### config.mk
export PLATFORM = ihp-sg13g2
export DESIGN_NAME = audio_sample_fifo
export DESIGN_NICKNAME = d
export VERILOG_FILES = /design/src/rtl/nextasic_audio_pkg.sv /design/src/rtl/sample_ram.sv /design/src/rtl/audio_sample_fifo.sv
export SDC_FILE = /design/constraint.sdc
export NUM_CORES = 1
export LEC_CHECK = 0
export BUFFER_PORTS_ARGS = -buffer_cell sg13g2_buf_2
export CAP_MARGIN = 20
export CELL_PAD_IN_SITES_DETAIL_PLACEMENT = 1
export CELL_PAD_IN_SITES_GLOBAL_PLACEMENT = 1
export CORE_MARGIN = 17
export CORE_UTILIZATION = 58
export DETAILED_ROUTE_END_ITERATION = 7
export MAX_ROUTING_LAYER = Metal4
export PLACE_DENSITY = 0.95
export SYNTH_ARGS = -nofsm -noshare
export SYNTH_HDL_FRONTEND = slang
export SYNTH_SLANG_ARGS = --single-unit
### constraint.sdc
create_clock -name mon_clk -period 2.35 [get_ports mon_clk]
set_input_delay 0.3525 -clock mon_clk [delete_from_list [all_inputs] [get_ports mon_clk]]
set_output_delay 0.3525 -clock mon_clk [all_outputs]
set_load 0.01 [all_outputs]
### src/rtl/nextasic_audio_pkg.sv
// Shared constants and state encoding for the audio sample path.
package nextasic_audio_pkg;

  localparam int SAMPLE_W  = 32;
  localparam int DEF_DEPTH = 16;
  localparam int DEF_AW    = 4;
  localparam int DEF_BURST = 4;
  localparam int DEF_PRIME = 8;

  typedef enum logic [1:0] {
    ST_IDLE  = 2'd0,
    ST_PRIME = 2'd1,
    ST_PLAY  = 2'd2,
    ST_DRAIN = 2'd3
  } audio_fifo_state_t;

endpackage

### src/rtl/sample_ram.sv
// DEPTH x W register array: one synchronous write port, one asynchronous read port.
module sample_ram #(
  parameter int DEPTH = 16,
  parameter int AW    = 4,
  parameter int W     = 32
) (
  input  logic          i_clk,
  input  logic          i_we,
  input  logic [AW-1:0] i_waddr,
  input  logic [W-1:0]  i_wdata,
  input  logic [AW-1:0] i_raddr,
  output logic [W-1:0]  o_rdata
);

  logic [W-1:0] r_mem [DEPTH];

  always_ff @(posedge i_clk) begin
    if (i_we) r_mem[i_waddr] <= i_wdata;
  end

  assign o_rdata = r_mem[i_raddr];

endmodule

### src/rtl/audio_sample_fifo.sv
// Elastic sample buffer between packet decode and the I2S serializer, with
// prime/play/drain sequencing and burst request flow control toward the host.
module audio_sample_fifo
  import nextasic_audio_pkg::*;
#(
  parameter int DEPTH       = DEF_DEPTH,
  parameter int AW          = DEF_AW,
  parameter int BURST       = DEF_BURST,
  parameter int PRIME_LEVEL = DEF_PRIME
) (
  input  logic                mon_clk,
  input  logic                reset_n,
  input  logic                in_valid,
  input  logic [SAMPLE_W-1:0] in_data,
  input  logic                audio_starts,
  input  logic                audio_stop,
  input  logic                out_ready,
  output logic [SAMPLE_W-1:0] out_data,
  output logic                out_valid,
  output logic                audio_req,
  output logic [AW:0]         level,
  output logic                overflow,
  output logic                underrun
);

  localparam logic [AW:0] LP_DEPTH = (AW+1)'(DEPTH);
  localparam logic [AW:0] LP_BURST = (AW+1)'(BURST);
  localparam logic [AW:0] LP_PRIME = (AW+1)'(PRIME_LEVEL);

  audio_fifo_state_t r_state, w_state_nxt;

  logic [AW-1:0]       r_wptr, r_rptr;
  logic [AW:0]         r_level;
  logic [AW:0]         r_burst_cnt;
  logic                r_req, r_req_out;
  logic                r_ovf, r_udr;
  logic [SAMPLE_W-1:0] w_rdata;

  logic w_active, w_playing, w_empty, w_full;
  logic w_pop, w_push, w_drop, w_udr_evt, w_req_cond;

  assign w_active  = (r_state != ST_IDLE);
  assign w_playing = (r_state == ST_PLAY) || (r_state == ST_DRAIN);
  assign w_empty   = (r_level == '0);
  assign w_full    = (r_level == LP_DEPTH);

  // A flush wins over everything else happening in the same cycle.
  assign w_pop     = out_ready && w_playing && !w_empty && !audio_starts;
  assign w_push    = in_valid && w_active && !audio_starts && (!w_full || w_pop);
  assign w_drop    = in_valid && w_active && !audio_starts && w_full && !w_pop;
  assign w_udr_evt = out_ready && (r_state == ST_PLAY) && w_empty && !audio_starts;

  // Request only while fed and only if a whole burst still fits.
  assign w_req_cond = ((r_state == ST_PRIME) || (r_state == ST_PLAY)) && !r_req_out &&
                      !r_req && !audio_starts && ((LP_DEPTH - r_level) >= LP_BURST);

  sample_ram #(
    .DEPTH (DEPTH),
    .AW    (AW),
    .W     (SAMPLE_W)
  ) u_ram (
    .i_clk   (mon_clk),
    .i_we    (w_push),
    .i_waddr (r_wptr),
    .i_wdata (in_data),
    .i_raddr (r_rptr),
    .o_rdata (w_rdata)
  );

  always_comb begin
    w_state_nxt = r_state;
    unique case (r_state)
      ST_IDLE:  w_state_nxt = ST_IDLE;
      ST_PRIME: if (r_level >= LP_PRIME) w_state_nxt = ST_PLAY;
      ST_PLAY:  if (w_udr_evt) w_state_nxt = ST_PRIME;
      ST_DRAIN: if (w_empty) w_state_nxt = ST_IDLE;
      default:  w_state_nxt = ST_IDLE;
    endcase
    if (audio_stop && ((r_state == ST_PRIME) || (r_state == ST_PLAY)))
      w_state_nxt = ST_DRAIN;
    if (audio_starts)
      w_state_nxt = ST_PRIME;
  end

  always_ff @(posedge mon_clk or negedge reset_n) begin
    if (!reset_n) begin
      r_state     <= ST_IDLE;
      r_wptr      <= '0;
      r_rptr      <= '0;
      r_level     <= '0;
      r_burst_cnt <= '0;
      r_req       <= 1'b0;
      r_req_out   <= 1'b0;
      r_ovf       <= 1'b0;
      r_udr       <= 1'b0;
    end else begin
      r_state <= w_state_nxt;
      if (audio_starts) begin
        r_wptr      <= '0;
        r_rptr      <= '0;
        r_level     <= '0;
        r_burst_cnt <= '0;
        r_req       <= 1'b0;
        r_req_out   <= 1'b0;
        r_ovf       <= 1'b0;
        r_udr       <= 1'b0;
      end else begin
        if (w_push) r_wptr <= r_wptr + 1'b1;
        if (w_pop)  r_rptr <= r_rptr + 1'b1;
        if (w_push && !w_pop)      r_level <= r_level + 1'b1;
        else if (w_pop && !w_push) r_level <= r_level - 1'b1;
        if (w_drop)    r_ovf <= 1'b1;
        if (w_udr_evt) r_udr <= 1'b1;

        r_req <= w_req_cond;
        if (w_req_cond) begin
          r_req_out   <= 1'b1;
          r_burst_cnt <= '0;
        end else if (w_push && r_req_out) begin
          // The last word of a burst re-opens the request window.
          if (r_burst_cnt == LP_BURST - 1'b1) begin
            r_req_out   <= 1'b0;
            r_burst_cnt <= '0;
          end else begin
            r_burst_cnt <= r_burst_cnt + 1'b1;
          end
        end
      end
    end
  end

  assign out_valid = w_playing && !w_empty;
  assign out_data  = out_valid ? w_rdata : '0;
  assign audio_req = r_req;
  assign level     = r_level;
  assign overflow  = r_ovf;
  assign underrun  = r_udr;

endmodule

======== Yosys cells after proc, flatten, opt, wreduce, memory -nomap -nowiden ========
Memories as Yosys holds them, arrays and structs flattened.
Cells that the tools add are included.
storage, ports and cells
  flip-flop bits (word level) ............. 24
  bits in latches ......................... 0
  memory bits (writable) .................. 512
  memory bits (read-only) ................. 0
  input port bits ......................... 38
  output and inout bits ................... 41
  word-level logic and storage cells ...... 97
  memories kept ........................... 1
memory list
  name         depth  bits a word  read ports  clocked after memory_dff  wr ports  line              RTL
  u_ram.r_mem  16     32           1           0                         1         sample_ram.sv:15  logic [W-1:0] r_mem [DEPTH];
operators by class
  add/sub/neg operators ................... 6
  $mul .................................... 0
  divide/modulo/power cells ............... 0
  order comparisons ....................... 2
  equality and inequality tests ........... 8
  shift-type cells ........................ 0
  mux-type cells .......................... 29
  bitwise gates (word level) .............. 0
  reductions and logical operators ........ 42
operators with widths
  operator             number
  $mux 5               7
  $mux 32              1
  $logic_and 1x1->1    20
  $mux 4               4
  $mux 1               11
  $add 5x1->5 const B  2
  $mux 2               5
  $reduce_bool 2->1    5
  $reduce_bool 3->1    3
  $add 4x1->4 const B  2
  $ne 4x3->1 const B   2
  $pmux 2 s4           1
  $logic_not 1->1      7
  $eq 5x2->1 const B   1
  $eq 5x5->1 const B   1
  $ge 5x3->1 const B   1
  $ge 5x4->1 const B   1
  $logic_not 5->1      1
  $sub 5x1->5 const B  1
  $sub 5x5->5 const A  1
  $eq 2x2->1 const B   2
  $ne 4x2->1 const B   1
  $logic_or 1x1->1     3
  $reduce_and 3->1     1
  3 further kinds      3

======== Logic depth before layout (Yosys ltp) ========
Gate-level depths: netlist of the first run.
  word-level depth ........................ 12
  depth in mapped cells ................... 11
  mapped depth without buffers ............ 5

======== Modules after synthesis ========
From an unflattened synthesis of the first run, not the netlist that was laid out.
second synthesis, totals
  cells, all modules ...................... 1665
  area total of the unflattened synthesis .. 46861.6 sq um
by module, submodules not included
  module             instances  cells an instance  area an instance (sq um)  sequential area each (sq um)
  sample_ram         1          1457               43849.8                   25082.3
  audio_sample_fifo  1          208                3011.8                    1175.7

======== Worst setup path after synthesis of the first run ========
No wires, ideal clock.
  path type ............................... register to output
  start point ............................. register r_rptr[0]
  end point ............................... output out_data[27]
  arrival time ............................ 1172 ps
  data required time ...................... 1997 ps
  slack ................................... 825 ps
  stages on the path, launching flop included .. 7
  buffers on the path ..................... 3
  cells stage by stage .................... dfrbpq_1 -> buf_2 -> buf_2 -> buf_1 -> mux4_1 -> mux4_1 -> nor2b_1
on the way
  cells in the longest elaborated chain, start to end .. 2
RTL lines
  item                    line                      RTL
  from (decl)             audio_sample_fifo.sv:32   logic [AW-1:0] r_wptr, r_rptr;
  from (signal assigned)  audio_sample_fifo.sv:109  if (w_pop) r_rptr <= r_rptr + 1'b1;
  $mem_v2 16x32           -
  $mux 32                 audio_sample_fifo.sv:133  assign out_data = out_valid ? w_rdata : '0;
  to (decl)               audio_sample_fifo.sv:18   output logic [SAMPLE_W-1:0] out_data,
Every way passes these cells.

======== Worst setup path after layout of the first run ========
Ends and elaborated chain as after synthesis.

==> impl_metrics.py, run 1 <==
metrics = {
    "synth": {
        "number_of_standard_cells_after_synthesis": 1593,
        "largest_cells_by_area_after_synthesis": "sg13g2_dfrbpq_1, sg13g2_mux2_1, sg13g2_mux4_1, sg13g2_buf_16, sg13g2_buf_1",
        "synth-main-ff-cell": "sg13g2_dfrbpq_1",
        "ys_ff_latch": 536,
        "yosys.cell_types.count": 32,
        "top_cell_type_s_share_of_synthesized_area_pct": 56.33,
        "seq_area_frac_synth_pct": 56.33,
        "synthesis.yosys.warnings": 1,
        "most_frequent_cell_after_synthesis": "sg13g2_dfrbpq_1",
        "synth_top_area_cell": "sg13g2_dfrbpq_1",
        "post_synth_most_frequent_cells": "sg13g2_dfrbpq_1, sg13g2_mux2_1, sg13g2_mux4_1",
        "synth_area_um2": 46620,
        "synth_area_per_cell_um2": 29.26,
    },
    "floorplanning": {
        "core-area_um2": 79220,
        "placementRows": 74,
        "n_tap_cell": 0,
        "die_w_um": 317.5,
        "initial_core_util_pct": 58.85,
        "io_pins": 79,
        "dieArea_um2": 100800,
        "die_h_um": 317.5,
    },
    "final_layout": {
        "design.final.nets": 2358,
        "insertedDiodeCount": 0,
        "fill_cells": 3998,
        "final_util_pct": 68.69,
        "share_of_post_route_cells_with_drive_strength_above_1_pct": 10.85,
        "area.sequential_um2": 26260,
        "multi_input_comb_area_um2": 17140,
        "flow.area_growth_from_synthesis_pct": 16.74,
        "final-instance-count-excl-fill": 2331,
    },
    "route": {
        "antenna_violating_nets_post_route": 0,
        "detail_route.drc_violations": 0,
        "drt_iter0_markers": 1240,
        "totalWireLength_mm": 109.5,
        "num_vias": 16550,
        "drt_pre_antenna_iters": 4,
        "viasPerCell": 7.099,
        "average_routed_wire_per_standard_cell_um": 46.98,
    },
    "outcome": {
        "failing_checks": "fanout limit",
        "outcome": "complete, but fails checks",
    },
    "grt": {
        "grt_pass1_vias": 17500,
        "antenna_found_initial": 0,
        "global_route.usage.total_pct": 19.39,
        "grt_max_degree": 17,
        "grt-ovfl-total": 0,
        "grt_pass1_wl_mm": 159.6,
    },
    "worst_setup_path": {
        "cp_cell_sequence": "buf_8, buf_2, buf_1, mux4_1, mux4_1, nor2b_1, buf_2",
        "critPathRequiredTime_ns": 2.00,
        "startpoint_type": "register",
        "critical_path.max_fanout": 8,
        "timing.critical_path.arrival_ns": 1.89,
        "kind_of_end_point_of_the_critical_path": "output port",
        "timing.critical_path.slowest_cell_delay_ns": 0.29,
        "timing.critical_path.slowest_stage_cell": "sg13g2_mux4_1",
        "criticalPathCategory": "register to output port",
    },
    "sta": {
        "setup_ws_ns": 0.1092,
        "final_min_period_over_clock_period_pct": 95.35,
        "layout_min_cycle_time_ns": 2.241,
        "slew_headroom_pct": 67.66,
        "finalSetupTns_ns": 0,
        "tightestPinTransition_ns": 0.8109,
        "timing.final.setup_violations": 0,
        "number_of_max_fanout_violations_in_the_final_report": 1,
        "timing_hold_violations_final": 0,
        "clock_skew_ns": 0.009078,
        "setup_repair_after_global_routing_missed_its_margin": "false",
        "slew_violations": 0,
        "max_freq_mhz": 446.3,
    },
    "hold_path": {
        "worstHoldPathType": "primary input to register",
    },
    "power": {
        "fraction_of_power_consumed_by_combinational_cells_pct": 13.6,
        "p_switching_w": 0.004967,
        "power.density_nw_per_um2": 493.0,
        "power.leakage_nw": 1722,
        "p_int_w": 0.02186,
        "switching_share_pct": 18.51,
        "ir_drop_mv": 8.398,
        "clockPowerShare_pct": 33.7,
        "sequentialPowerShare_pct": 52.7,
    },
    "cts": {
        "htreeDepth": 4,
        "clock_sink_count": 536,
        "clock_latency_ns": 0.33,
        "tritoncts": "built",
        "post_cts_hold_buffer_count": 0,
        "clkTransAtPathRegs_ns": 0.03,
        "tritoncts.num_buffers": 84,
        "clockBufferDepth": 3,
        "clock_tree.root_cell": "sg13g2_buf_16",
    },
    "placed_design": {
        "gp_congestion": 0.5807,
        "dpl.hpwl_mm": 68.68,
        "pre_cts_ws_ns": 0.2628,
        "placed_cells": 2232,
        "portBuffers": 78,
    },
    "run": {
        "max_cap_viol_count": 0,
    },
}
final timing paths:
check,startpoint,end,slack [ns],depth (start not counted)
max,r_rptr[0],out_data[27],0.11,7
min,in_data[4],u_ram.r_mem[12][4],0.24,2
max reg2reg,level[2],u_ram.r_mem[8][14],0.20,9
min reg2reg,underrun,underrun,0.28,2
max in group asynchronous,reset_n,r_wptr[1],1.53,3
min in group asynchronous,reset_n,level[0],0.25,1
cells by family after synthesis:
family                    after synthesis  synth area share, %
AOI/OAI and AO/OA                      30               0.6421
xor gates and xnor gates               10               0.3114
buffers and inverters                 205                6.878
DFF                                   536                56.33
muxes                                 677                33.20
other                                   1              0.01557
and+or+nand+nor                       134                2.623
stage by stage:
| step | hold WS (ns) | total power [W] | instance area, um2 |
|---|---|---|---|
| floorplan | 0.2869 | 0.01682 | 50320 |
| global placement | 0.2734 | 0.01750 | 50000 |
| detailed placement | 0.2808 | 0.01765 | 50000 |
| CTS | 0.1706 | 0.02670 | 54400 |
| global route | 0.1741 | 0.02734 | 54420 |
| finish | 0.2380 | 0.02683 | 54420 |
critical path: cells and delay by family (launching register included):
family	cells	cell delay, ns
mux	2	0.53
simple gates	1	0.10
buf+inv	4	0.68
flops	1	0.25
area by class of cell:
class | instances | share of cell area, %
sequential | 536 | 48.26
multi-input combinational | 851 | 31.51
clock buffer | 97 | 8.085
tie | 512 | 6.828
timing repair buffer | 328 | 5.255
inverter | 7 | 0.07002
layout by cell type (no fill, tap or decap), types with 19 or more instances in the layout:
master             n
sg13g2_buf_1     175
sg13g2_buf_16     97
sg13g2_buf_2     126
sg13g2_buf_4      21
sg13g2_dfrbpq_1  535
sg13g2_mux2_1    517
sg13g2_mux4_1    160
sg13g2_nand3_1    23
sg13g2_nor2_1     19
sg13g2_nor2b_1    39
sg13g2_tiehi     512
what timing repair did:
item / CTS / global route
pin swaps: 0 / 1
hold endpoints to repair: 0 / 0
setup buffers: 0 / 2
resized for setup: 2 / 1
cloned: 0 / 0
endpoints found under the setup margin: 3 / 11
layer usage:
metal	global-route usage (%)	routed length [um]	vias to the layer above
Metal1	-	-	7421
Metal4	0.6577	5053	0
Metal5	-	0	-
Metal2	38.52	62130	8507
Metal3	19.07	42320	620
power groups by stage:
| stage | clock (W) | sequential [W] | combinational (W) |
|---|---|---|---|
| after floorplan | 0 | 0.0140 | 0.00283 |
| after global placement | 0 | 0.0141 | 0.00337 |
| after detailed placement | 0 | 0.0142 | 0.00347 |
| after CTS | 0.00898 | 0.0141 | 0.00360 |
| after global routing | 0.00930 | 0.0142 | 0.00385 |
| final | 0.00903 | 0.0141 | 0.00366 |
registers in the layout, indices dropped and copies added (netlist names), 2 cells and up:
register,count
r_burst_cnt,5
r_wptr,4
r_state,2
r_rptr,4
level,5
u_ram.r_mem,512
Note: power is estimated with default switching activity, not from simulation.
==> run 2, diff against run 1 <==
--- a/config.mk
+++ b/config.mk
@@ -10,10 +10,10 @@
 export CELL_PAD_IN_SITES_DETAIL_PLACEMENT = 1
 export CELL_PAD_IN_SITES_GLOBAL_PLACEMENT = 1
 export CORE_MARGIN = 17
-export CORE_UTILIZATION = 58
+export CORE_UTILIZATION = 30
 export DETAILED_ROUTE_END_ITERATION = 7
 export MAX_ROUTING_LAYER = Metal4
-export PLACE_DENSITY = 0.95
+export PLACE_DENSITY = 0.6
 export SYNTH_ARGS = -nofsm -noshare
 export SYNTH_HDL_FRONTEND = slang
 export SYNTH_SLANG_ARGS = --single-unit
==> run 2 against run 1 <==
Effect of this change:
- worst hold slack lost 0.038 ns
- combinational power is 4% lower
- critical path type unchanged
- global-route usage decreased by 10 points
- cell count about the same
- register-to-register slack improved by 0.13 ns
- the run still ends with fanout limit unresolved
- flip-flop and latch count stayed put
==> impl_metrics.py, run 2 (synthesized netlist as in run 1, its figures left out) <==
metrics = {
    "route": {
        "totalWireLength_mm": 92.25,
        "viasPerCell": 6.059,
        "metal4_wirelength_um": 333,
        "antenna_violating_nets_post_route": 0,
        "wl_metal2_mm": 50.02,
        "drt_iter0_markers": 525,
        "drt_pre_antenna_iters": 4,
        "num_vias": 14110,
        "average_routed_wire_per_standard_cell_um": 39.61,
        "detail_route.drc_violations": 0,
        "metal3_wirelength_mm": 41.89,
    },
    "sta": {
        "tightestPinTransition_ns": 0.5424,
        "setup_repair_after_global_routing_missed_its_margin": "false",
        "clock_skew_ns": 0.01850,
        "timing_hold_violations_final": 0,
        "final_min_period_over_clock_period_pct": 91.41,
        "layout_min_cycle_time_ns": 2.148,
        "slew_violations": 0,
        "finalSetupTns_ns": 0,
        "max_freq_mhz": 465.5,
        "slew_headroom_pct": 78.37,
        "timing.final.setup_violations": 0,
        "number_of_max_fanout_violations_in_the_final_report": 1,
    },
    "hold_path": {
        "worstHoldPathType": "primary input to asynchronous set/reset pin",
    },
    "floorplanning": {
        "n_tap_cell": 0,
        "initial_core_util_pct": 30.42,
        "dieArea_um2": 183300,
        "die_h_um": 428.2,
        "die_w_um": 428.2,
        "placementRows": 103,
        "core-area_um2": 153200,
        "io_pins": 79,
    },
    "outcome": {
        "outcome": "complete, but fails checks",
        "failing_checks": "fanout limit",
    },
    "final_layout": {
        "largest_register_ffs": 512,
        "flow.area_growth_from_synthesis_pct": 16.76,
        "top_register": "u_ram.r_mem",
        "final-instance-count-excl-fill": 2329,
        "share_of_post_route_cells_with_drive_strength_above_1_pct": 11.08,
        "design.final.nets": 2355,
        "layout_commonest_cell": "sg13g2_dfrbpq_1",
        "final_cell_mix": "sg13g2_dfrbpq_1, sg13g2_mux2_1, sg13g2_tiehi",
    },
    "run": {
        "max_cap_viol_count": 0,
    },
    "worst_setup_path": {
        "rr_startpoint": "level[3]",
        "critical_path.max_fanout": 8,
        "startpoint_type": "register",
        "kind_of_end_point_of_the_critical_path": "output port",
        "timing.critical_path.arrival_ns": 1.80,
        "critPathRequiredTime_ns": 2.00,
        "critical_path.startpoint": "r_rptr[0]",
        "criticalPathCategory": "register to output port",
    },
    "grt": {
        "antenna_found_initial": 1,
        "grt_pass1_wl_mm": 135.6,
        "grt-ovfl-total": 0,
        "grt_max_degree": 17,
        "grt_pass1_vias": 16410,
        "global_route.usage.total_pct": 9.011,
    },
    "power": {
        "p_switching_w": 0.004624,
        "switching_share_pct": 17.44,
        "power.density_nw_per_um2": 487.0,
        "clockPowerShare_pct": 33.7,
        "p_int_w": 0.02188,
        "fraction_of_power_consumed_by_combinational_cells_pct": 13.3,
        "power.leakage_nw": 6383,
        "sequentialPowerShare_pct": 52.9,
        "ir_drop_mv": 5.133,
    },
    "cts": {
        "tritoncts.num_buffers": 84,
        "post_cts_hold_buffer_count": 0,
        "htreeDepth": 4,
        "clkTransAtPathRegs_ns": 0.03,
        "clock_sink_count": 536,
        "tritoncts": "built",
        "clockBufferDepth": 3,
        "clock_tree.root_cell": "sg13g2_buf_16",
        "clock_latency_ns": 0.34,
    },
    "placed_design": {
        "portBuffers": 78,
        "dpl.hpwl_mm": 66.75,
        "placed_cells": 2227,
        "gp_congestion": 0.5517,
    },
}
run 2: timing repair:
action	4_1_cts	5_1_grt
resized for setup	0	7
endpoints found under the hold margin	0	0
pin swaps	1	1
endpoints found under the setup margin	8	26
setup buffers	1	3
gates cloned	0	0
run 2: cell type report:
cell class / instances / area [um2]
Fill cell: 9801 / 98820
Sequential cell: 536 / 26260
Multi-Input combinational cell: 851 / 17140
Clock buffer: 97 / 4400
Tie cell: 512 / 3716
Timing Repair Buffer: 325 / 2867
Inverter: 7 / 38.10
Antenna cell: 1 / 5.443
run 2: power by group through the flow:
stage	Combinational (W)	Sequential, W	Clock, W
2_1_floorplan	0.00283	0.0140	0
3_3_place_gp	0.00353	0.0141	0
3_5_place_dp	0.00356	0.0141	0
4_1_cts	0.00358	0.0140	0.00905
5_1_grt	0.00382	0.0141	0.00939
6_report	0.00353	0.0140	0.00894
run 2: routing by layer:
| metal | vias to the layer above | share of wire [%] | track usage [%] |
|---|---|---|---|
| Metal4 | 0 | 0.36 | 0 |
| Metal1 | 7404 | - | - |
| Metal2 | 6648 | 54 | 15.57 |
| Metal3 | 60 | 45 | 10.97 |
| Metal5 | - | 0 | - |
run 2: path summary, 6_finish.rpt:
kind | end | slack [ns] | depth (start not counted)
setup / recovery | out_data[20] | 0.20 | 7
max in group asynchronous | r_wptr[2] | 1.58 | 3
min in group mon_clk | u_ram.r_mem[0][27] | 0.21 | 2
hold / removal | audio_req | 0.20 | 1
hold reg to reg | underrun | 0.28 | 2
setup reg to reg | u_ram.r_mem[8][28] | 0.33 | 7
run 2: worst max-delay path, stage by stage (launching register included):
cell and delay (ns):
sg13g2_dfrbpq_1 0.21, sg13g2_buf_8 0.11, sg13g2_buf_2 0.21, sg13g2_buf_1 0.18, sg13g2_mux4_1 0.26, sg13g2_mux4_1 0.28
sg13g2_nor2b_1 0.11, sg13g2_buf_2 0.09
run 2: through the flow:
stage	cell area (um2)	hold slack (ns)	total power, W	utilization [%]	worst slack (ns)
3_5_place_dp	49970	0.2830	0.01771	32.61	0.2391
3_3_place_gp	49970	0.2811	0.01765	32.61	0.2769
4_1_cts	54380	0.1355	0.02668	35.49	0.04736
2_1_floorplan	50320	0.2869	0.01682	-	0.8252
6_report	54430	0.1995	0.02651	35.52	0.2019
5_1_grt	54430	0.09607	0.02732	35.52	0.005446
==> run 3, diff against run 2 <==
--- a/config.mk
+++ b/config.mk
@@ -5,6 +5,7 @@
 export SDC_FILE = /design/constraint.sdc
 export NUM_CORES = 1
 export LEC_CHECK = 0
+export ABC_CLOCK_PERIOD_IN_PS = 1700
 export BUFFER_PORTS_ARGS = -buffer_cell sg13g2_buf_2
 export CAP_MARGIN = 20
 export CELL_PAD_IN_SITES_DETAIL_PLACEMENT = 1
@@ -13,7 +14,7 @@
 export CORE_UTILIZATION = 30
 export DETAILED_ROUTE_END_ITERATION = 7
 export MAX_ROUTING_LAYER = Metal4
-export PLACE_DENSITY = 0.6
+export PLACE_DENSITY = 0.52
 export SYNTH_ARGS = -nofsm -noshare
 export SYNTH_HDL_FRONTEND = slang
 export SYNTH_SLANG_ARGS = --single-unit
==> constraint.sdc (replaced) <==
create_clock -name mon_clk -period 1.7 [get_ports mon_clk]
set_input_delay 0.255 -clock mon_clk [delete_from_list [all_inputs] [get_ports mon_clk]]
set_output_delay 0.255 -clock mon_clk [all_outputs]
set_load 0.01 [all_outputs]
==> run 3 against run 2 <==
Effect of this change:
- the run ends with fanout limit, setup timing unresolved
- cell count increased by 2.4%
- setup slack got worse by 0.30 ns
- flip-flop and latch count is the same
- clock skew is 0.0085 ns lower
- wire length rose by 1.9%
- core utilization rose by 1.8 points
- first-iteration DRC count rose by 0.95%
==> impl_metrics.py, run 3 (synthesized netlist as in run 1, its figures left out) <==
metrics = {
    "outcome": {
        "outcome": "complete, but fails checks",
        "failing_checks": "fanout limit, setup timing",
    },
    "cts": {
        "clockBufferDepth": 3,
        "htreeDepth": 4,
        "tritoncts.num_buffers": 84,
        "tritoncts": "built",
        "clock_sink_count": 536,
        "clock_tree.root_cell": "sg13g2_buf_16",
        "clkTransAtPathRegs_ns": 0.03,
        "clock_latency_ns": 0.34,
    },
    "sta": {
        "setup_ws_ns": -0.09824,
        "layout_min_cycle_time_ns": 1.798,
        "final_min_period_over_clock_period_pct": 105.8,
        "timing.final.setup_violations": 30,
        "max_freq_mhz": 556.1,
        "slew_violations": 0,
        "slew_headroom_pct": 88.11,
        "timing_hold_violations_final": 0,
        "setup_repair_after_global_routing_missed_its_margin": "true",
        "tightestPinTransition_ns": 0.2980,
        "clock_skew_ns": 0.01005,
        "number_of_max_fanout_violations_in_the_final_report": 1,
    },
    "hold_path": {
        "worstHoldEndpoint": "u_ram.r_mem[12][6]",
        "worstHoldPathType": "primary input to register",
        "hold_path_startpoint": "in_data[6]",
        "whs_path_depth": 2,
    },
    "placed_design": {
        "portBuffers": 78,
        "dpl-instance-area_um2": 50860,
        "gp_congestion": 0.5560,
        "dpl.hpwl_mm": 68.11,
        "placed_cells": 2248,
    },
    "route": {
        "antenna_violating_nets_post_route": 0,
        "num_vias": 14310,
        "detail_route.drc_violations": 0,
        "drt_iter0_markers": 530,
        "drt_pre_antenna_iters": 4,
        "average_routed_wire_per_standard_cell_um": 39.40,
        "totalWireLength_mm": 94.00,
        "viasPerCell": 5.998,
    },
    "grt": {
        "grt_pass1_wl_mm": 137.8,
        "grt_max_degree": 17,
        "grt-ovfl-total": 0,
        "antenna_found_initial": 0,
        "global_route.usage.total_pct": 9.196,
        "grt_pass1_vias": 16510,
    },
    "final_layout": {
        "top_register": "u_ram.r_mem",
        "multi_input_comb_area_um2": 17190,
        "insertedDiodeCount": 0,
        "largest_register_ffs": 512,
        "area.sequential_um2": 26270,
        "fill_cells": 9647,
        "final_cell_mix": "sg13g2_dfrbpq_1, sg13g2_mux2_1, sg13g2_tiehi",
        "layout_commonest_cell": "sg13g2_dfrbpq_1",
        "final-instance-count-excl-fill": 2386,
        "share_of_post_route_cells_with_drive_strength_above_1_pct": 15.59,
        "design.final.nets": 2413,
        "final_util_pct": 37.29,
        "flow.area_growth_from_synthesis_pct": 22.58,
        "final_cell_area_um2": 57140,
    },
    "floorplanning": {
        "core-area_um2": 153200,
        "placementRows": 103,
        "io_pins": 79,
        "dieArea_um2": 183300,
        "initial_core_util_pct": 30.42,
        "die_w_um": 428.2,
        "n_tap_cell": 0,
        "die_h_um": 428.2,
    },
    "power": {
        "power.leakage_nw": 6290,
        "ir_drop_mv": 6.490,
        "finalPower_w": 0.03759,
        "power.density_nw_per_um2": 657.8,
    },
    "worst_setup_path": {
        "kind_of_end_point_of_the_critical_path": "output port",
        "worst_r2r_endpoint": "u_ram.r_mem[2][5]",
        "worst_r2r_path_depth": 10,
        "critical_path.startpoint": "r_rptr[0]",
        "critPathRequiredTime_ns": 1.44,
        "startpoint_type": "register",
        "r2r_setup_slack_ns": 0.07,
        "critical_path.max_fanout": 6,
        "timing.critical_path.arrival_ns": 1.54,
        "rr_startpoint": "level[3]",
        "criticalPathCategory": "register to output port",
    },
    "run": {
        "max_cap_viol_count": 0,
    },
}
run 3: changes by cell type in the layout (fill, tap and decap cells not counted), sizes merged:
cell,change
buf,+58
antennanp,-1
run 3: repair_timing:
action,in CTS,in global routing
setup buffers,18,24
gates resized for setup,93,86
setup endpoints to repair,50,359
hold buffers,0,0
pin swaps,2,5
endpoints found under the hold margin,0,0
run 3: worst max path at each step:
| stage | endpoint | slack [ns] | cells after the start |
|---|---|---|---|
| after floorplan | out_data[27] | 0.27 | 6 |
| after detailed placement | u_ram.r_mem[0][10] | -0.006 | 9 |
| after global placement | out_data[18] | -0.04 | 6 |
| after global routing | out_data[3] | -0.26 | 8 |
| final | out_data[2] | -0.1 | 7 |
| after CTS | out_data[0] | -0.20 | 7 |
run 3: per-stage QoR:
stage,setup WS [ns],setup TNS (ns),hold WS (ns)
after global routing,-0.2605,-7.671,0.03048
after floorplan,0.2727,0,0.2869
after global placement,-0.03639,-0.08510,0.2799
after CTS,-0.2036,-5.479,0.02492
final,-0.09824,-1.682,0.1161
after detailed placement,-0.005523,-0.006698,0.2790
run 3: metal layers:
metal | track usage [%] | vias up | part of all wire (%) | routed length, um
Metal1 | - | 7532 | - | -
Metal2 | 15.63 | 6721 | 53 | 49930
Metal3 | 11.41 | 58 | 46 | 43710
Metal4 | 0 | 0 | 0.39 | 368
Metal5 | - | - | 0 | 0
run 3: layout make-up:
cell class                      count  area share [%]
Sequential cell                   536           45.98
Multi-Input combinational cell    851           30.09
Timing Repair Buffer              383           9.637
Clock buffer                       97           7.700
Tie cell                          512           6.503
Inverter                            7         0.08891
run 3: power breakdown:
part	internal (W)	switching (W)
Sequential	0.0189	0.000490
Clock	0.00828	0.00408
Combinational	0.00382	0.00199
run 3: worst max-delay path, stage by stage, from the launching register on:
cell and delay (ns):
sg13g2_dfrbpq_2 0.23, sg13g2_buf_16 0.11, sg13g2_buf_16 0.08, sg13g2_buf_4 0.12
sg13g2_mux4_1 0.23, sg13g2_mux4_1 0.25, sg13g2_nor2b_1 0.10, sg13g2_buf_2 0.08
